### config.mk
export PLATFORM = asap7
export DESIGN_NAME = id_stage_fwd
export DESIGN_NICKNAME = d
export VERILOG_FILES = /design/src/rtl/id_pkg.sv /design/src/rtl/id_fwd_mux.sv /design/src/rtl/id_stage_fwd.sv
export SDC_FILE = /design/constraint.sdc
export NUM_CORES = 1
export LEC_CHECK = 0
export BUFFER_PORTS_ARGS = -buffer_cell BUFx2_ASAP7_75t_R
export CAP_MARGIN = 20
export CORE_MARGIN = 1
export CORE_UTILIZATION = 47
export CORNER = BC
export CTS_CLUSTER_SIZE = 28
export DETAILED_ROUTE_END_ITERATION = 16
export PLACE_DENSITY = 0.8
export SLEW_MARGIN = 20
export SYNTH_ARGS = -nofsm -noshare
export SYNTH_HDL_FRONTEND = slang
export SYNTH_SLANG_ARGS = --single-unit
### constraint.sdc
# times in ps, capacitances in fF
create_clock -name clk -period 230 [get_ports clk]
set_input_delay 57.5 -clock clk [delete_from_list [all_inputs] [get_ports clk]]
set_output_delay 57.5 -clock clk [all_outputs]
set_load 10 [all_outputs]
### src/rtl/id_pkg.sv
// Decode constants, ALU codes and the decode bundle for the ID stage.
package id_pkg;

  localparam logic [5:0] OP_SPECIAL = 6'h00;
  localparam logic [5:0] OP_ANDI    = 6'h0C;
  localparam logic [5:0] OP_ORI     = 6'h0D;
  localparam logic [5:0] OP_XORI    = 6'h0E;
  localparam logic [5:0] OP_LUI     = 6'h0F;
  localparam logic [5:0] OP_LW      = 6'h23;

  localparam logic [5:0] F_SLL = 6'h00;
  localparam logic [5:0] F_SRL = 6'h02;
  localparam logic [5:0] F_SRA = 6'h03;
  localparam logic [5:0] F_AND = 6'h24;
  localparam logic [5:0] F_OR  = 6'h25;
  localparam logic [5:0] F_XOR = 6'h26;
  localparam logic [5:0] F_NOR = 6'h27;

  localparam logic [7:0] ALU_NOP = 8'h00;
  localparam logic [7:0] ALU_AND = 8'h24;
  localparam logic [7:0] ALU_OR  = 8'h25;
  localparam logic [7:0] ALU_XOR = 8'h26;
  localparam logic [7:0] ALU_NOR = 8'h27;
  localparam logic [7:0] ALU_SLL = 8'h7C;
  localparam logic [7:0] ALU_SRL = 8'h02;
  localparam logic [7:0] ALU_SRA = 8'h03;
  localparam logic [7:0] ALU_LW  = 8'hE3;

  typedef enum logic [2:0] {
    SEL_NOP       = 3'b000,
    SEL_LOGIC     = 3'b001,
    SEL_SHIFT     = 3'b010,
    SEL_LOADSTORE = 3'b111
  } alusel_e;

  // imm1/imm2 are the operands used when the matching read port is disabled
  typedef struct packed {
    logic [7:0]  aluop;
    alusel_e     alusel;
    logic        re1;
    logic        re2;
    logic [4:0]  raddr1;
    logic [4:0]  raddr2;
    logic        wreg;
    logic [4:0]  waddr;
    logic [31:0] imm1;
    logic [31:0] imm2;
    logic        imm_sext;
    logic        illegal;
  } dec_t;

  function automatic dec_t decode(input logic [31:0] inst);
    dec_t d;
    d        = '0;
    d.raddr1 = inst[25:21];
    d.raddr2 = inst[20:16];
    case (inst[31:26])
      OP_SPECIAL: begin
        d.waddr = inst[15:11];
        d.wreg  = 1'b1;
        d.re2   = 1'b1;
        case (inst[5:0])
          F_AND: begin d.aluop = ALU_AND; d.alusel = SEL_LOGIC; d.re1 = 1'b1; end
          F_OR:  begin d.aluop = ALU_OR;  d.alusel = SEL_LOGIC; d.re1 = 1'b1; end
          F_XOR: begin d.aluop = ALU_XOR; d.alusel = SEL_LOGIC; d.re1 = 1'b1; end
          F_NOR: begin d.aluop = ALU_NOR; d.alusel = SEL_LOGIC; d.re1 = 1'b1; end
          F_SLL: begin d.aluop = ALU_SLL; d.alusel = SEL_SHIFT; d.imm1 = {27'b0, inst[10:6]}; end
          F_SRL: begin d.aluop = ALU_SRL; d.alusel = SEL_SHIFT; d.imm1 = {27'b0, inst[10:6]}; end
          F_SRA: begin d.aluop = ALU_SRA; d.alusel = SEL_SHIFT; d.imm1 = {27'b0, inst[10:6]}; end
          default: begin
            d.wreg = 1'b0; d.re2 = 1'b0; d.waddr = '0; d.illegal = 1'b1;
          end
        endcase
      end
      OP_ANDI, OP_ORI, OP_XORI: begin
        d.aluop  = (inst[31:26] == OP_ANDI) ? ALU_AND :
                   (inst[31:26] == OP_ORI)  ? ALU_OR  : ALU_XOR;
        d.alusel = SEL_LOGIC;
        d.re1    = 1'b1;
        d.imm2   = {16'b0, inst[15:0]};
        d.wreg   = 1'b1;
        d.waddr  = inst[20:16];
      end
      OP_LUI: begin
        d.aluop  = ALU_OR;
        d.alusel = SEL_LOGIC;
        d.imm2   = {inst[15:0], 16'b0};
        d.wreg   = 1'b1;
        d.waddr  = inst[20:16];
      end
      OP_LW: begin
        d.aluop    = ALU_LW;
        d.alusel   = SEL_LOADSTORE;
        d.re1      = 1'b1;
        d.imm2     = {{16{inst[15]}}, inst[15:0]};
        d.imm_sext = 1'b1;
        d.wreg     = 1'b1;
        d.waddr    = inst[20:16];
      end
      default: d.illegal = 1'b1;
    endcase
    if (d.waddr == '0) d.wreg = 1'b0;
    return d;
  endfunction

endpackage

### src/rtl/id_fwd_mux.sv
// Per-operand bypass select: EX over MEM over regfile; register 0 reads zero.
module id_fwd_mux #(
  parameter int DW = 32,
  parameter int AW = 5
) (
  input  logic          re,
  input  logic [AW-1:0] raddr,
  input  logic [DW-1:0] rf_rdata,
  input  logic          ex_we,
  input  logic [AW-1:0] ex_waddr,
  input  logic [DW-1:0] ex_wdata,
  input  logic          mem_we,
  input  logic [AW-1:0] mem_waddr,
  input  logic [DW-1:0] mem_wdata,
  output logic [DW-1:0] rdata
);

  always_comb begin
    rdata = '0;
    if (re && raddr != '0) begin
      if (ex_we && ex_waddr == raddr)        rdata = ex_wdata;
      else if (mem_we && mem_waddr == raddr) rdata = mem_wdata;
      else                                   rdata = rf_rdata;
    end
  end

endmodule

### src/rtl/id_stage_fwd.sv
// Decode stage with EX/MEM forwarding, load-use stall and registered EX handshake.
// Build option: ID_ILLEGAL_TRAP_EN adds illegal_o for unknown encodings.
module id_stage_fwd
  import id_pkg::*;
#(
  parameter int DW   = 32,
  parameter int AW   = 5,
  parameter int NREG = 32
) (
  input  logic          clk,
  input  logic          reset_n,
  input  logic          if_valid_i,
  output logic          if_ready_o,
  input  logic [31:0]   pc_i,
  input  logic [31:0]   inst_i,
  input  logic          flush_i,
  output logic [AW-1:0] rf_raddr1_o,
  output logic [AW-1:0] rf_raddr2_o,
  input  logic [DW-1:0] rf_rdata1_i,
  input  logic [DW-1:0] rf_rdata2_i,
  input  logic          ex_we,
  input  logic [AW-1:0] ex_waddr,
  input  logic [DW-1:0] ex_wdata,
  input  logic          ex_is_load,
  input  logic          mem_we,
  input  logic [AW-1:0] mem_waddr,
  input  logic [DW-1:0] mem_wdata,
  input  logic          ex_ready_i,
  output logic          id_valid_o,
  output logic [31:0]   pc_o,
  output logic [7:0]    aluop_o,
  output logic [2:0]    alusel_o,
  output logic [DW-1:0] reg1_data_o,
  output logic [DW-1:0] reg2_data_o,
  output logic          wreg_o,
  output logic [AW-1:0] waddr_o
`ifdef ID_ILLEGAL_TRAP_EN
  ,
  output logic          illegal_o
`endif
);

  localparam logic [AW:0] NREG_W = NREG[AW:0];

  dec_t                 dec;
  logic [1:0]           re_v;
  logic [1:0][AW-1:0]   ra_v;
  logic [1:0][DW-1:0]   rf_v, fwd_v;
  logic [DW-1:0]        op1, op2, imm1_x, imm2_x;
  logic                 hazard, accept;

  assign dec         = decode(inst_i);
  assign rf_raddr1_o = AW'(dec.raddr1);
  assign rf_raddr2_o = AW'(dec.raddr2);
  assign ra_v[0]     = rf_raddr1_o;
  assign ra_v[1]     = rf_raddr2_o;
  assign rf_v[0]     = rf_rdata1_i;
  assign rf_v[1]     = rf_rdata2_i;
  // addresses beyond the implemented register file read as zero
  assign re_v[0]     = dec.re1 & ({1'b0, ra_v[0]} < NREG_W);
  assign re_v[1]     = dec.re2 & ({1'b0, ra_v[1]} < NREG_W);

  for (genvar i = 0; i < 2; i++) begin : g_opnd
    id_fwd_mux #(.DW(DW), .AW(AW)) u_fwd (
      .re       (re_v[i]),
      .raddr    (ra_v[i]),
      .rf_rdata (rf_v[i]),
      .ex_we    (ex_we),
      .ex_waddr (ex_waddr),
      .ex_wdata (ex_wdata),
      .mem_we   (mem_we),
      .mem_waddr(mem_waddr),
      .mem_wdata(mem_wdata),
      .rdata    (fwd_v[i])
    );
  end

  assign imm1_x = DW'(dec.imm1);
  assign imm2_x = dec.imm_sext ? DW'($signed(dec.imm2)) : DW'(dec.imm2);
  assign op1    = dec.re1 ? fwd_v[0] : imm1_x;
  assign op2    = dec.re2 ? fwd_v[1] : imm2_x;

  // a load in EX has no data yet, so a dependent read must wait a cycle
  assign hazard = if_valid_i & ex_we & ex_is_load & (ex_waddr != '0) &
                  ((dec.re1 & (ex_waddr == rf_raddr1_o)) |
                   (dec.re2 & (ex_waddr == rf_raddr2_o)));

  assign if_ready_o = (~id_valid_o | ex_ready_i) & ~hazard;
  assign accept     = if_valid_i & if_ready_o & ~flush_i;

  always_ff @(posedge clk or negedge reset_n) begin
    if (!reset_n) begin
      id_valid_o  <= 1'b0;
      pc_o        <= '0;
      aluop_o     <= '0;
      alusel_o    <= '0;
      reg1_data_o <= '0;
      reg2_data_o <= '0;
      wreg_o      <= 1'b0;
      waddr_o     <= '0;
    end else begin
      if (flush_i)         id_valid_o <= 1'b0;
      else if (accept)     id_valid_o <= 1'b1;
      else if (ex_ready_i) id_valid_o <= 1'b0;
      if (accept) begin
        pc_o        <= pc_i;
        aluop_o     <= dec.aluop;
        alusel_o    <= dec.alusel;
        reg1_data_o <= op1;
        reg2_data_o <= op2;
        wreg_o      <= dec.wreg;
        waddr_o     <= AW'(dec.waddr);
      end
    end
  end

`ifdef ID_ILLEGAL_TRAP_EN
  always_ff @(posedge clk or negedge reset_n) begin
    if (!reset_n)    illegal_o <= 1'b0;
    else if (accept) illegal_o <= dec.illegal;
  end
`else
  logic unused_illegal;
  assign unused_illegal = dec.illegal;
`endif

endmodule

# Word level (Yosys, flattened, before mapping)
# Index checks and enable logic that the tools add are counted.
[totals]
register_bits = 114
inputBits = 210
out_inout_bits = 125
elab_cells = 81
[op_classes]
n_eq_ne = 15
muxes = 25
bitwise = 14
n_reduce_logical = 19
[ops]
columns = ["operator", "count"]
rows = [
  ["two-way mux 32 bit", 9],
  ["one-hot mux 32 bit (3 select lines)", 1],
  ["one-hot mux 10 bit (7 select lines)", 1],
  ["one-hot mux 11 bit (4 select lines)", 1],
  ["equality test 6 bit, second input constant", 5],
  ["equality test 6 x 4 -> 1 bit, second input constant", 4],
  ["equality test 5 bit", 4],
  ["nonzero test 5 bit", 3],
  ["equality test 6 x 2 -> 1 bit, second input constant", 2],
  ["logical NOT 6 bit", 2],
  ["one-hot mux 6 bit (2 select lines)", 1],
  ["AND 1 bit", 9],
  ["OR reduction 4 bit", 2],
  ["two-way mux 1 bit", 7],
  ["OR reduction 7 bit", 1],
  ["logical AND 1 bit", 6],
  ["two-way mux 6 bit", 1],
  ["OR reduction 3 bit", 2],
  ["logical NOT 5 bit", 1],
  ["two-way mux 5 bit", 1],
  ["OR reduction 5 bit", 1],
  ["two-way mux 2 bit", 2],
  ["inverter 1 bit", 3],
  ["nonzero test 3 bit", 1],
  ["other kinds (2)", 3],
]

# Logic depth before layout (Yosys ltp)
# Gate-level depths: netlist (run 1).
[depth]
ltp_word = 13
mapped_depth = 10
ltp_nobuf = 7

# By module
# Synthesis (run 1) repeated with hierarchy kept, for this count alone.
[unflattened]
hier_cells = 916
area_unflattened_um2 = 128.217
[by_module_without_submodules]
columns = ["module", "instances", "cells_per_inst", "area_per_inst_um2", "seq_area_each_um2"]
rows = [
  ["id_stage_fwd", 1, 632, 95.791, 42.457],
  ["id_fwd_mux", 2, 142, 16.213, 0.000],
]

# Least setup slack after synthesis (run 1)
# OpenSTA, ideal clock, no wires.
[synth_timing]
path_kind = "input port to flip-flop"
start = "input inst_i[31]"
end = "register pc_o[0]"
setup_time_ps = 14.7
t_arrival_ps = 234.0
required_time_ps = 215.3
slack_ps = -18.7
stages = 10
n_path_buf = 3
path_cell_list = "AND3x1 > AO32x2 > AO21x1 > AO22x2 > AO21x1 > BUFx3 > BUFx12f > BUFx12f > NAND2x1 > OA21x2"
[synth_via]
elab_chain_cells = 10
word_cells_on_any_way = 16
cone_classes = "eq/ne (4); mux (2); bitwise (8); reduce/logical (2)"
[synth_lines]
columns = ["element", "line_no", "rtl"]
rows = [
  ["start, declared", "id_stage_fwd.sv:15", "input logic [31:0] inst_i,"],
  ["equality test 6 x 4 -> 1 bit / equality test 6 bit (equally long branches)", "id_pkg.sv:57", "case (inst[31:26])"],
  ["OR reduction 4 bit (no line)", "--", ""],
  ["one-hot mux 1 bit (2 select lines)", "id_pkg.sv:57", ""],
  ["AND 1 bit", "id_stage_fwd.sv:85", "((dec.re1 & (ex_waddr == rf_raddr1_o)) |"],
  ["OR 1 bit *", "id_stage_fwd.sv:85", ""],
  ["AND 1 bit *", "id_stage_fwd.sv:84", "assign hazard = if_valid_i & ex_we & ex_is_load & (ex_waddr != '0) &"],
  ["inverter 1 bit *", "id_stage_fwd.sv:88", "assign if_ready_o = (~id_valid_o | ex_ready_i) & ~hazard;"],
  ["AND 1 bit *", "id_stage_fwd.sv:88", ""],
  ["AND 1 bit * (2 in a row)", "id_stage_fwd.sv:89", "assign accept = if_valid_i & if_ready_o & ~flush_i;"],
  ["end signal, assigned", "id_stage_fwd.sv:106", "pc_o <= pc_i;"],
  ["end, declared", "id_stage_fwd.sv:30", "output logic [31:0] pc_o,"],
]
# Every way passes the cells marked *; elsewhere a longest branch is shown, timed or not.
# A chain may end at the register's enable or synchronous reset.

# Worst setup path in the final report (run 1)
[layout_timing]
start = "input inst_i[27]"
end = "output if_ready_o"
[layout_via]
elab_chain_cells = 8
word_cells_on_any_way = 14
cone_classes = "eq/ne (4); mux (2); bitwise (6); reduce/logical (2)"
[layout_lines]
columns = ["element", "line_no", "rtl"]
rows = [
  ["equality test 6 x 4 -> 1 bit / equality test 6 bit (equally long branches)", "id_pkg.sv:57", ""],
  ["OR reduction 4 bit (no line)", "--", ""],
  ["one-hot mux 1 bit (2 select lines)", "id_pkg.sv:57", ""],
  ["AND 1 bit", "id_stage_fwd.sv:85", ""],
  ["OR 1 bit *", "id_stage_fwd.sv:85", ""],
  ["AND 1 bit *", "id_stage_fwd.sv:84", ""],
  ["inverter 1 bit *", "id_stage_fwd.sv:88", ""],
  ["AND 1 bit *", "id_stage_fwd.sv:88", ""],
  ["end, declared", "id_stage_fwd.sv:13", "output logic if_ready_o,"],
]
# Marked as above.

==> run summary, run 1 <==
RUN STATUS
-------------------------------------------------------------------------------------------
Outcome                                                                        complete, but fails checks
Violations in the final reports                                                setup timing

POWER AND IR DROP
-------------------------------------------------------------------------------------------
Standby leakage power                                                               85.1 nW
VDD IR max                                                                          7.15 mV
Power density over cell area                                                   16,400 nW/um^2

YOSYS
-------------------------------------------------------------------------------------------
Syn_area_per_cell                                                               0.132 sq um
Leading post-synthesis cells by cell area                                      DFFASRHQNx1_ASAP7_75t_R 38%, OA21x2_ASAP7_75t_R 11%, AO221x1_ASAP7_75t_R 9.6%
Area share of the largest cell type after synthesis                                   37.6%
Yosys reg bits                                                                          112
Count of distinct cell types in the synthesized netlist                                  33
Synthesized instance count                                                              856
Sequential area share after synthesis                                                 37.6%
Largest area contributor in the netlist                                        DFFASRHQNx1_ASAP7_75t_R
Cell Area, Synth                                                                  113 sq um
Number of warnings reported in the yosys synthesis log                                    1

FLOORPLANNING
-------------------------------------------------------------------------------------------
Starting Density                                                                      47.4%
Die Height                                                                          17.5 um
Number of placement rows                                                                 57
Core region area                                                                  238 sq um
Floorplan die width                                                                 17.5 um
I/O Pins                                                                                335
Floorplan die area                                                                306 sq um

CLOCKING
-------------------------------------------------------------------------------------------
H-tree levels                                                                             3
Clock tree sinks                                                                        112
Buffer cell driving the clock tree root                                        BUFx4_ASAP7_75t_R
Number of buffers added by the clock tree synthesis step                                  9
Clock transition at the registers of the reported paths                               27 ps
Clock network latency to the later pin of the worst-skew pair                         52 ps
CTS tree                                                                               done
Worst-case clock buffer depth                                                             2

PLACE
-------------------------------------------------------------------------------------------
Cell count after placement                                                            1,428
Port Buffers                                                                            334
Area post-placement                                                               148 sq um
HPWL after detailed placement                                                       2880 um
Routability-driven placement congestion ratio                                         0.594

WORST SETUP PATH
-------------------------------------------------------------------------------------------
Category of the most critical setup path                                       input port to primary output
Cell chain of the critical path                                                BUFx6f -> AND3x1 -> AO32x2 -> AO21x1 -> AO22x2 -> AOI21x1 -> BUFx6f
Required time of the critical path                                                   173 ps
CP startpoint kind                                                               input port
Cell type with the highest occurrence count on the critical path               BUFx6f_ASAP7_75t_R
Maximum fanout encountered on the critical timing path                                    4
Crit. End Element                                                              primary output
Reg-to-reg startpoint                                                            id_valid_o
Timing startpoint of the critical path                                           inst_i[27]
CP arrival                                                                           183 ps
Slowest cell delay on critical path                                                   28 ps
Critical path's slowest cell                                                   AO32x2_ASAP7_75t_R

TIMING
-------------------------------------------------------------------------------------------
Worst-Margin Slew                                                                    140 ps
Fmax                                                                               4160 MHz
Post-layout min period                                                               241 ps
Final Cycle Share                                                                      105%
Final count of negative-setup-slack endpoints                                             1
Worst-case hold slack                                                               5.76 ps
Setup repair after global routing missed its margin                                     yes
Max Slew Vio Count                                                                        0
Number of failing hold endpoints at the final stage                                       0
Clock skew after layout                                                             4.08 ps
Setup TNS after final layout                                                       -10.6 ps
Final WS setup                                                                     -10.6 ps
Remaining max-slew budget at the tightest pin                                         56.4%

GRT
-------------------------------------------------------------------------------------------
Routing usage on M4                                                                   7.30%
M3 Track Usage GR                                                                     26.5%
Maximum number of pins on one net before global-route repair                             65
Vias in the first global route                                                        9,813
First-pass GRT wire length                                                          5170 um
Residual overflow from global routing                                                     0
Layer carrying the most global-route usage                                               M2
All-layer global routing usage                                                        13.6%
M2 usage in global routing                                                            28.6%

ROUTING
-------------------------------------------------------------------------------------------
Number of design-rule violations left by the first detailed-router iteration            373
Number of design rule violations left after detail routing                                0
Post-DRT Antenna Nets                                                                     0
Vias after detailed routing                                                          10,470
Total routed wirelength                                                             3530 um
First drt pass iteration count                                                            5
Via density per instance                                                               7.22
Wire length per cell                                                                2.43 um

FINAL LAYOUT
-------------------------------------------------------------------------------------------
Non-filler cells in the finished layout                                               1,451
Core Util, Final                                                                      63.9%
Layout area overhead                                                                  34.7%
Number of nets in the layout                                                          1,542
Final Cell Area                                                                   152 sq um
Share of final-layout standard cells stronger than drive strength 1                   49.7%
Total inserted antenna cells                                                              0

RUN
-------------------------------------------------------------------------------------------
Number of max-cap violations                                                              0

HOLD PATH
-------------------------------------------------------------------------------------------
Worst hold-check path type                                                     input port to async pin

power breakdown:
| part | total (W) | internal, W | leakage, nW | switching (W) |
|---|---|---|---|---|
| Clock | 0.000421 | 0.000141 | 1.40 | 0.000280 |
| Combinational | 0.00121 | 0.000457 | 70.3 | 0.000753 |
| Sequential | 0.000863 | 0.000769 | 13.4 | 0.0000932 |
flip-flops by register name (all words and copies together), names as in the netlist:
register / count
pc_o: 32
reg1_data_o: 32
alusel_o: 2
aluop_o: 7
id_valid_o: 1
wreg_o: 1
reg2_data_o: 32
waddr_o: 5
cell usage after synthesis:
cell	instances
DFFASRHQNx1_ASAP7_75t_R	112
AND2x2_ASAP7_75t_R	13
OR2x2_ASAP7_75t_R	22
AO21x1_ASAP7_75t_R	13
OR5x1_ASAP7_75t_R	2
AOI21x1_ASAP7_75t_R	4
OR3x1_ASAP7_75t_R	8
NOR2x1_ASAP7_75t_R	4
OA222x2_ASAP7_75t_R	1
TIEHIx1_ASAP7_75t_R	1
AND3x1_ASAP7_75t_R	65
BUFx3_ASAP7_75t_R	12
OA211x2_ASAP7_75t_R	31
INVx1_ASAP7_75t_R	123
BUFx4f_ASAP7_75t_R	2
AND5x1_ASAP7_75t_R	1
BUFx12f_ASAP7_75t_R	8
NAND3x1_ASAP7_75t_R	1
AOI221x1_ASAP7_75t_R	1
NOR3x2_ASAP7_75t_R	1
OA21x2_ASAP7_75t_R	124
BUFx2_ASAP7_75t_R	60
AND4x1_ASAP7_75t_R	6
XNOR2x2_ASAP7_75t_R	14
NAND2x1_ASAP7_75t_R	116
AO32x2_ASAP7_75t_R	1
XOR2x2_ASAP7_75t_R	1
XNOR2x1_ASAP7_75t_R	1
AO22x2_ASAP7_75t_R	1
AO22x1_ASAP7_75t_R	7
AO221x1_ASAP7_75t_R	74
AO32x1_ASAP7_75t_R	21
OR4x1_ASAP7_75t_R	5
path summary, 6_finish.rpt:
| path | endpoint | slack, ps | depth (start not counted) |
|---|---|---|---|
| setup / recovery | if_ready_o | -11 | 7 |
| hold / removal | pc_o[22] | 6 | 2 |
| setup reg to reg | reg1_data_o[29] | 29 | 7 |
| hold reg to reg | reg2_data_o[30] | 49 | 2 |
| max in group asynchronous | waddr_o[1] | 150 | 3 |
| min in group clk | pc_o[11] | 14 | 2 |
cell families after synthesis:
family | share of synthesized area, %
AO/OA/AOI/OAI | 29.0
XOR/XNOR | 2.29
buffers and inverters | 11.6
flip-flops | 37.6
other | 0.0388
AND/OR/NAND/NOR | 19.4
metal layers:
layer	part of all wire, %	routed length (um)
M4	19	672
M2	30	1060
M3	46	1610
M6	0	0
M5	5.4	192
M7	0	0
through the flow:
stage               setup slack, ps  total power, W
floorplan                     -16.0         0.00175
global placement              -35.9         0.00207
detailed placement            -39.4         0.00208
CTS                           -7.08         0.00249
global route                  -12.4         0.00256
finish                        -10.6         0.00249
critical path: cells and delay by family:
kind,cells,cell delay (ps)
AND/OR/NAND/NOR,1,14
buffers and inverters,2,29
AO/OA/AOI/OAI,4,80
final cells by class:
type | count | area [sq um]
timing repair buffer | 436 | 36.0
multi-input combinational | 538 | 57.5
inverter | 123 | 5.39
clock buffer | 10 | 1.09
tap | 114 | 3.32
sequential | 112 | 42.5
tie | 112 | 4.90
fill | 1314 | 85.8
clock inverter | 6 | 1.27
timing repair:
action | in CTS | in global routing
endpoints found under the setup margin | 1 | 1
setup buffers | 4 | 2
endpoints found under the hold margin | 2 | 0
resized for setup | 32 | 6
hold buffers | 1 | 0
pin swaps | 10 | 7
cell usage in the layout (no fill, tap or decap), types with 2 or more instances in the layout:
cell type	n
BUFx12f_ASAP7_75t_R	2
AO221x1_ASAP7_75t_R	74
AO32x1_ASAP7_75t_R	21
BUFx2_ASAP7_75t_R	322
DFFASRHQNx1_ASAP7_75t_R	112
BUFx6f_ASAP7_75t_R	37
BUFx4_ASAP7_75t_R	9
OR5x1_ASAP7_75t_R	2
BUFx4f_ASAP7_75t_R	2
AND4x1_ASAP7_75t_R	5
TIEHIx1_ASAP7_75t_R	112
AND2x2_ASAP7_75t_R	11
NOR2x1_ASAP7_75t_R	4
OR2x2_ASAP7_75t_R	22
AND2x4_ASAP7_75t_R	2
AO22x1_ASAP7_75t_R	7
NAND2x1_ASAP7_75t_R	116
AOI21x1_ASAP7_75t_R	4
OA21x2_ASAP7_75t_R	124
OR3x1_ASAP7_75t_R	8
INVx5_ASAP7_75t_R	2
BUFx3_ASAP7_75t_R	73
AND3x1_ASAP7_75t_R	65
AO21x1_ASAP7_75t_R	12
XNOR2x2_ASAP7_75t_R	14
INVx1_ASAP7_75t_R	122
OA211x2_ASAP7_75t_R	31
OR4x1_ASAP7_75t_R	5
No activity file was read; power rests on OpenSTA's default activity.
==> run 2, diff against run 1 <==
--- a/config.mk
+++ b/config.mk
@@ -10,6 +10,7 @@
 export CORE_MARGIN = 1
 export CORE_UTILIZATION = 47
 export CORNER = BC
+export CTS_BUF_LIST = BUFx16f_ASAP7_75t_R
 export CTS_CLUSTER_SIZE = 28
 export DETAILED_ROUTE_END_ITERATION = 16
 export PLACE_DENSITY = 0.8
==> run 2 against run 1 <==
Against the previous run:
- the run still ends with setup timing unresolved
- total power increased by 12%
- final cell count barely moved
- setup slack hardly changed
- hold slack gained 4.5 ps
- combinational power about the same
- clock skew fell by 0.61 ps
- clock power increased by 68%
- cell area up 1.3%
- largest power group unchanged
==> run summary, run 2 (synthesis results as in run 1) <==
RUN STATUS
-------------------------------------------------------------------------------------------
Outcome                                                                        complete, but fails checks   unchanged
Violations in the final reports                                                setup timing   unchanged

ROUTING
-------------------------------------------------------------------------------------------
Post-DRT Antenna Nets                                                                     0   unchanged
First drt pass iteration count                                                            5   unchanged
Number of design rule violations left after detail routing                                0   unchanged
Number of design-rule violations left by the first detailed-router iteration            382   was 373
Total routed wirelength                                                             3530 um   about the same
Vias after detailed routing                                                          10,373   was 10,470
Wire length per cell                                                                2.44 um   was 2.43 um
Via density per instance                                                               7.15   was 7.22

TIMING
-------------------------------------------------------------------------------------------
Final Cycle Share                                                                      105%   about the same
Max Slew Vio Count                                                                        0   unchanged
Worst-case hold slack                                                               10.3 ps   was 5.76 ps
Remaining max-slew budget at the tightest pin                                         59.5%   was 56.4%
Worst-Margin Slew                                                                    130 ps   was 140 ps
Setup TNS after final layout                                                       -10.6 ps   about the same
Fmax                                                                               4160 MHz   about the same
Post-layout min period                                                               241 ps   about the same
Number of failing hold endpoints at the final stage                                       0   unchanged
Final count of negative-setup-slack endpoints                                             1   unchanged
Setup repair after global routing missed its margin                                     yes   unchanged
Clock skew after layout                                                             3.47 ps   was 4.08 ps
Final WS setup                                                                     -10.6 ps   about the same

FLOORPLANNING
-------------------------------------------------------------------------------------------
Floorplan die area                                                                306 sq um   unchanged
Die Height                                                                          17.5 um   unchanged
Core region area                                                                  238 sq um   unchanged
I/O Pins                                                                                335   unchanged
Starting Density                                                                      47.4%   unchanged
Floorplan die width                                                                 17.5 um   unchanged
Number of placement rows                                                                 57   unchanged

CLOCKING
-------------------------------------------------------------------------------------------
Worst-case clock buffer depth                                                             2   unchanged
Clock tree sinks                                                                        112   unchanged
Buffer cell driving the clock tree root                                        BUFx16f_ASAP7_75t_R   was BUFx4_ASAP7_75t_R
CTS tree                                                                               done   unchanged
Clock transition at the registers of the reported paths                               12 ps   was 27 ps
Hold-fix buffer count after cts                                                           0   was 1
H-tree levels                                                                             3   unchanged
Clock network latency to the later pin of the worst-skew pair                         40 ps   was 52 ps
Number of buffers added by the clock tree synthesis step                                  9   unchanged

WORST SETUP PATH
-------------------------------------------------------------------------------------------
Reg-to-reg startpoint                                                            id_valid_o   unchanged
Maximum fanout encountered on the critical timing path                                    4   unchanged
Depth of the worst register-to-register path                                              7   unchanged
Required time of the critical path                                                   173 ps   about the same
Crit. End Element                                                              primary output   unchanged
Timing startpoint of the critical path                                           inst_i[27]   unchanged
Category of the most critical setup path                                       input port to primary output   unchanged
CP arrival                                                                           183 ps   about the same
CP startpoint kind                                                               input port   unchanged

FINAL LAYOUT
-------------------------------------------------------------------------------------------
Fill cells                                                                            1,306   was 1,314
Share of final-layout standard cells stronger than drive strength 1                   49.9%   was 49.7%
Total inserted antenna cells                                                              0   unchanged
Core Util, Final                                                                      64.7%   was 63.9%
Layout area overhead                                                                  36.4%   was 34.7%
Number of nets in the layout                                                          1,541   was 1,542
Top library cells by usage in the layout, fill and taps aside                  321 x BUFx2_ASAP7_75t_R, 124 x OA21x2_ASAP7_75t_R, 122 x INVx1_ASAP7_75t_R   was 322 x BUFx2_ASAP7_75t_R, 124 x OA21x2_ASAP7_75t_R, 122 x INVx1_ASAP7_75t_R
Registers with the highest flip-flop counts                                    pc_o: 32 flops, reg1_data_o: 32 flops, reg2_data_o: 32 flops   unchanged
Commonest non-fill, non-tap cell in the layout                                 BUFx2_ASAP7_75t_R   unchanged

HOLD PATH
-------------------------------------------------------------------------------------------
Worst hold-check path type                                                     input port to async pin   unchanged

GRT
-------------------------------------------------------------------------------------------
Vias in the first global route                                                        9,786   was 9,813
First-pass GRT wire length                                                          5180 um   was 5170 um
Maximum number of pins on one net before global-route repair                             65   unchanged
Residual overflow from global routing                                                     0   unchanged
All-layer global routing usage                                                        13.6%   about the same

PLACE
-------------------------------------------------------------------------------------------
HPWL after detailed placement                                                       2880 um   unchanged
Port Buffers                                                                            334   unchanged
Routability-driven placement congestion ratio                                         0.594   unchanged
Setup slack at placement                                                           -39.4 ps   unchanged

POWER AND IR DROP
-------------------------------------------------------------------------------------------
Standby leakage power                                                               87.4 nW   was 85.1 nW
VDD IR max                                                                          7.65 mV   was 7.15 mV
Power density over cell area                                                   18,100 nW/um^2   was 16,400 nW/um^2
Post-route total power                                                            0.00279 W   was 0.00249 W

RUN
-------------------------------------------------------------------------------------------
Number of max-cap violations                                                              0   unchanged

-- run 2: changes by cell type in the layout (fill, tap and decap cells not counted), sizes merged --
cell  before  now
BUF      446  444
INV      126  127
-- run 2: what timing repair did --
item                                   in CTS  in global routing
endpoints found under the hold margin       0                  0
setup endpoints to repair                   1                 32
resized for setup                          32                  8
pin swaps                                  10                  7
cloned                                      0                  0
setup buffers                               4                  2
-- run 2: power breakdown --
part	internal (W)	total, W	switching (W)	leakage (nW)
Clock	0.000381	0.000706	0.000325	3.53
Combinational	0.000457	0.00121	0.000755	70.5
Sequential	0.000775	0.000868	0.0000932	13.4
-- run 2: worst paths after layout --
path / to / slack, ps
setup reg to reg: reg1_data_o[29] / 30
min in group clk: pc_o[11] / 29
max in group asynchronous: reg2_data_o[10] / 148
setup / recovery: if_ready_o / -11
hold / removal: pc_o[22] / 10
hold reg to reg: reg2_data_o[30] / 48
-- run 2: metal layers --
metal  share of wire, %  track usage [%]  vias up  wire (um)
M7                    0                0        -          0
M6                    0                0        0          0
M5                  5.4             4.45        0        190
M4                   20             7.47      179        709
M3                   46             26.6      999       1610
M2                   29             28.6     5375       1030
M1                    -                -     3820          -
-- run 2: layout make-up --
class | instances | area (sq um) | area share [%]
Tie cell | 112 | 4.90 | 3.18
Clock inverter | 7 | 1.33 | 0.862
Multi-Input combinational cell | 538 | 57.6 | 37.5
Inverter | 123 | 5.39 | 3.51
Tap cell | 114 | 3.32 | 2.16
Clock buffer | 9 | 2.89 | 1.88
Sequential cell | 112 | 42.5 | 27.6
Timing Repair Buffer | 435 | 35.9 | 23.4
-- run 2: critical path, stage by stage --
cell and delay (ps):
BUFx6f_ASAP7_75t_R 10, AND3x1_ASAP7_75t_R 14, AO32x2_ASAP7_75t_R 28, AO21x1_ASAP7_75t_R 19, AO22x2_ASAP7_75t_R 21, AOI21x1_ASAP7_75t_R 12, BUFx6f_ASAP7_75t_R 19
-- run 2: metrics by stage --
| stage | cells | cell area (sq um) |
|---|---|---|
| after global placement | 1428 | 148 |
| after floorplan | 967 | 118 |
| after global routing | 1450 | 154 |
| after detailed placement | 1428 | 148 |
| after CTS | 1448 | 153 |
| final | 1450 | 154 |
==> run 3, diff against run 2 <==
--- a/config.mk
+++ b/config.mk
@@ -5,10 +5,11 @@
 export SDC_FILE = /design/constraint.sdc
 export NUM_CORES = 1
 export LEC_CHECK = 0
+export ABC_AREA = 1
 export BUFFER_PORTS_ARGS = -buffer_cell BUFx2_ASAP7_75t_R
 export CAP_MARGIN = 20
 export CORE_MARGIN = 1
-export CORE_UTILIZATION = 47
+export CORE_UTILIZATION = 49
 export CORNER = BC
 export CTS_BUF_LIST = BUFx16f_ASAP7_75t_R
 export CTS_CLUSTER_SIZE = 28
==> run 3 against run 2 <==
Against the previous run:
- combinational power up 18%
- the run still ends with setup timing unresolved
- cell area grew 24%
- clock-buffer cell count did not move
- largest cell class unchanged
- via count increased by 20%
- sequential share of layout area fell by 5.4 points
- sequential power decreased by 7.0%
- global-route usage down 0.43 points
- critical path type unchanged
- first-iteration DRC count shrank 53%
==> run summary, run 3 <==
POWER AND IR DROP
-------------------------------------------------------------------------------------------
Power density over cell area                                                   15,400 nW/um^2   was 18,100 nW/um^2
VDD IR max                                                                          9.84 mV   was 7.65 mV
Standby leakage power                                                                110 nW   was 87.4 nW

FINAL LAYOUT
-------------------------------------------------------------------------------------------
Top library cells by usage in the layout, fill and taps aside                  312 x BUFx2_ASAP7_75t_R, 236 x NOR2x1_ASAP7_75t_R, 205 x AOI21x1_ASAP7_75t_R   was 321 x BUFx2_ASAP7_75t_R, 124 x OA21x2_ASAP7_75t_R, 122 x INVx1_ASAP7_75t_R
Layout area overhead                                                                  33.5%   was 36.4%
Commonest non-fill, non-tap cell in the layout                                 BUFx2_ASAP7_75t_R   unchanged
Share of final-layout standard cells stronger than drive strength 1                   33.3%   was 49.9%
Total inserted antenna cells                                                              0   unchanged
Registers with the highest flip-flop counts                                    pc_o: 32 flops, reg1_data_o: 32 flops, reg2_data_o: 32 flops   unchanged
Final Cell Area                                                                   191 sq um   was 154 sq um
Number of nets in the layout                                                          1,905   was 1,541
Fill cells                                                                            1,460   was 1,306

WORST SETUP PATH
-------------------------------------------------------------------------------------------
CP startpoint kind                                                               input port   unchanged
Critical path's top delay family                                               buffers and inverters   was compound AO/OA/AOI/OAI gates
Slowest cell delay on critical path                                                   26 ps   was 28 ps
Crit. End Element                                                              primary output   unchanged
Required time of the critical path                                                   173 ps   about the same
Maximum fanout encountered on the critical timing path                                    2   was 4
Category of the most critical setup path                                       input port to primary output   unchanged
WP buf/inv                                                                                3   was 2
Cell chain of the critical path                                                BUFx4f -> XOR2x2 -> NOR2x2 -> INVx2 -> NOR2x1 -> NAND2x1 -> OAI21x1 -> AOI21x1 -> BUFx6f   was BUFx6f -> AND3x1 -> AO32x2 -> AO21x1 -> AO22x2 -> AOI21x1 -> BUFx6f
CP arrival                                                                           181 ps   was 183 ps
Critical path's slowest cell                                                   XOR2x2_ASAP7_75t_R   was AO32x2_ASAP7_75t_R

YOSYS
-------------------------------------------------------------------------------------------
Cell Area, Synth                                                                  143 sq um   was 113 sq um
Area share of the largest cell type after synthesis                                   29.6%   was 37.6%
Syn_area_per_cell                                                               0.120 sq um   was 0.132 sq um
Yosys reg bits                                                                          112   unchanged
Dominant register cell in the synthesized netlist                              DFFASRHQNx1_ASAP7_75t_R   unchanged
Sequential area share after synthesis                                                 29.6%   was 37.6%
Leading post-synthesis cells by cell area                                      DFFASRHQNx1_ASAP7_75t_R 30%, AOI21x1_ASAP7_75t_R 17%, NOR2x1_ASAP7_75t_R 15%   was DFFASRHQNx1_ASAP7_75t_R 38%, OA21x2_ASAP7_75t_R 11%, AO221x1_ASAP7_75t_R 9.6%
Count of distinct cell types in the synthesized netlist                                  26   was 33
Largest area contributor in the netlist                                        DFFASRHQNx1_ASAP7_75t_R   unchanged
Number of warnings reported in the yosys synthesis log                                    1   unchanged
Async set-or-reset flop fraction in the synthesized netlist                            100%   unchanged
Most common cell in the netlist                                                NOR2x1_ASAP7_75t_R   was OA21x2_ASAP7_75t_R
Synthesized instance count                                                            1,190   was 856
Most common library cells after synthesis                                      248 x NOR2x1_ASAP7_75t_R, 205 x AOI21x1_ASAP7_75t_R, 204 x INVx1_ASAP7_75t_R   was 124 x OA21x2_ASAP7_75t_R, 123 x INVx1_ASAP7_75t_R, 116 x NAND2x1_ASAP7_75t_R

TIMING
-------------------------------------------------------------------------------------------
Remaining max-slew budget at the tightest pin                                         72.7%   was 59.5%
Post-layout min period                                                               239 ps   was 241 ps
Final Cycle Share                                                                      104%   was 105%
Final count of negative-setup-slack endpoints                                            13   was 1
Max Slew Vio Count                                                                        0   unchanged
Setup repair after global routing missed its margin                                     yes   unchanged
Fmax                                                                               4180 MHz   was 4160 MHz
Worst-Margin Slew                                                                   87.2 ps   was 130 ps
Worst-case hold slack                                                               16.8 ps   was 10.3 ps
Number of failing hold endpoints at the final stage                                       0   unchanged
Final WS setup                                                                     -8.99 ps   was -10.6 ps
Clock skew after layout                                                             4.72 ps   was 3.47 ps
Setup TNS after final layout                                                       -27.3 ps   was -10.6 ps

ROUTING
-------------------------------------------------------------------------------------------
Vias after detailed routing                                                          12,459   was 10,373
First drt pass iteration count                                                            3   was 5
Total routed wirelength                                                             4000 um   was 3530 um
Number of design rule violations left after detail routing                                0   unchanged
Via density per instance                                                               6.82   was 7.15
Post-DRT Antenna Nets                                                                     0   unchanged
Number of design-rule violations left by the first detailed-router iteration            181   was 382
Wire length per cell                                                                2.19 um   was 2.44 um

CLOCKING
-------------------------------------------------------------------------------------------
Clock tree sinks                                                                        112   unchanged
Clock transition at the registers of the reported paths                               13 ps   was 12 ps
Worst-case clock buffer depth                                                             2   unchanged
Buffer cell driving the clock tree root                                        BUFx16f_ASAP7_75t_R   unchanged
CTS tree                                                                               done   unchanged
Clock network latency to the later pin of the worst-skew pair                         41 ps   was 40 ps
Number of buffers added by the clock tree synthesis step                                  9   unchanged
H-tree levels                                                                             3   unchanged

FLOORPLANNING
-------------------------------------------------------------------------------------------
I/O Pins                                                                                335   unchanged
Core region area                                                                  290 sq um   was 238 sq um
Floorplan die area                                                                365 sq um   was 306 sq um
Number of placement rows                                                                 63   was 57
Floorplan die width                                                                 19.1 um   was 17.5 um
Die Height                                                                          19.1 um   was 17.5 um
Starting Density                                                                      49.4%   was 47.4%

GRT
-------------------------------------------------------------------------------------------
Residual overflow from global routing                                                     0   unchanged
Vias in the first global route                                                       11,587   was 9,786
All-layer global routing usage                                                        13.2%   was 13.6%
First-pass GRT wire length                                                          6050 um   was 5180 um
Maximum number of pins on one net before global-route repair                             42   was 65

PLACE
-------------------------------------------------------------------------------------------
Area post-placement                                                               182 sq um   was 148 sq um
HPWL after detailed placement                                                       3360 um   was 2880 um
Port Buffers                                                                            334   unchanged
Routability-driven placement congestion ratio                                         0.624   was 0.594

RUN STATUS
-------------------------------------------------------------------------------------------
Outcome                                                                        complete, but fails checks   unchanged
Violations in the final reports                                                setup timing   unchanged

HOLD PATH
-------------------------------------------------------------------------------------------
Worst hold-check path type                                                     input port to async pin   unchanged

RUN
-------------------------------------------------------------------------------------------
Number of max-cap violations                                                              0   unchanged

==> run 3: cell types whose count changed after synthesis, sizes merged, moves of 31 or more <==
cell	change
NOR2	+246
AOI21	+201
OAI21	+111
OA21	-108
INV	+82
NAND2	-75
AO221	-73
AND3	-58
AO21	+51
NAND3	+44
OA211	-31
==> run 3: metal layers <==
metal	vias up	track usage [%]	routed length, um
M7	-	0	0
M6	0	0	0
M5	0	4.26	214
M4	196	6.07	635
M3	1077	25.6	1870
M2	6551	29.0	1280
M1	4635	-	-
==> run 3: through the flow <==
stage | worst slack, ps | util (%) | instances | power, W
final | -8.99 | 66.0 | 1826 | 0.00295
after global routing | -14.3 | 66.0 | 1826 | 0.00302
after CTS | -6.13 | 65.2 | 1818 | 0.00294
after detailed placement | -29.7 | 62.7 | 1792 | 0.00221
after global placement | -26.0 | 62.7 | 1792 | 0.00220
after floorplan | -3.32 | - | 1301 | 0.00185
==> run 3: path summary, 6_finish.rpt <==
| kind | startpoint | end | slack (ps) | cells after the start |
|---|---|---|---|---|
| setup reg to reg | id_valid_o | reg2_data_o[14] | 45 | 8 |
| max in group asynchronous | reset_n | reg1_data_o[9] | 156 | 2 |
| setup / recovery | inst_i[16] | if_ready_o | -9 | 9 |
| min in group clk | flush_i | id_valid_o | 25 | 2 |
| hold reg to reg | reg1_data_o[18] | reg1_data_o[18] | 48 | 3 |
| hold / removal | reset_n | pc_o[3] | 17 | 1 |
==> run 3: area by class of cell <==
class	instances	area, sq um	share of cell area (%)
multi-input combinational	778	84.9	44.3
sequential	112	42.5	22.2
timing repair buffer	477	42.0	22.0
inverter	205	9.03	4.71
tie	112	4.90	2.56
tap	126	3.67	1.92
clock buffer	9	2.89	1.51
clock inverter	7	1.59	0.830
==> run 3: worst reg2reg max path: stages, from the launching register on <==
cell and delay, ps:
DFFASRHQNx1_ASAP7_75t_R 45, NOR2x1_ASAP7_75t_R 16, INVx1_ASAP7_75t_R 17, NAND3x2_ASAP7_75t_R 18, BUFx6f_ASAP7_75t_R 15, BUFx6f_ASAP7_75t_R 14, BUFx6f_ASAP7_75t_R 20, NOR2x1_ASAP7_75t_R 14
NOR2x1_ASAP7_75t_R 9
==> run 3: power breakdown <==
| group | internal [W] | total (W) | switching, W | leakage (nW) |
|---|---|---|---|---|
| combinational | 0.000446 | 0.00143 | 0.000982 | 92.7 |
| sequential | 0.000773 | 0.000807 | 0.0000344 | 13.3 |
| clock | 0.000385 | 0.000716 | 0.000332 | 3.62 |
| total | 0.00160 | 0.00295 | 0.00135 | 110 |
==> run 3: logic make-up after synthesis <==
logic type	count (synthesis)	share of synthesized area [%]
xor+xnor	22	2.46
simple gates	357	24.6
other cells	1	0.0305
compound gates	399	31.0
buf+inv	299	12.2
flops	112	29.6
==> run 3: timing repair <==
action                     CTS  global route
resized for setup           52            29
setup endpoints to repair    1            56
setup buffers               10             6
hold buffers                 0             0
gates cloned                 0             3
pin swaps                   28             8
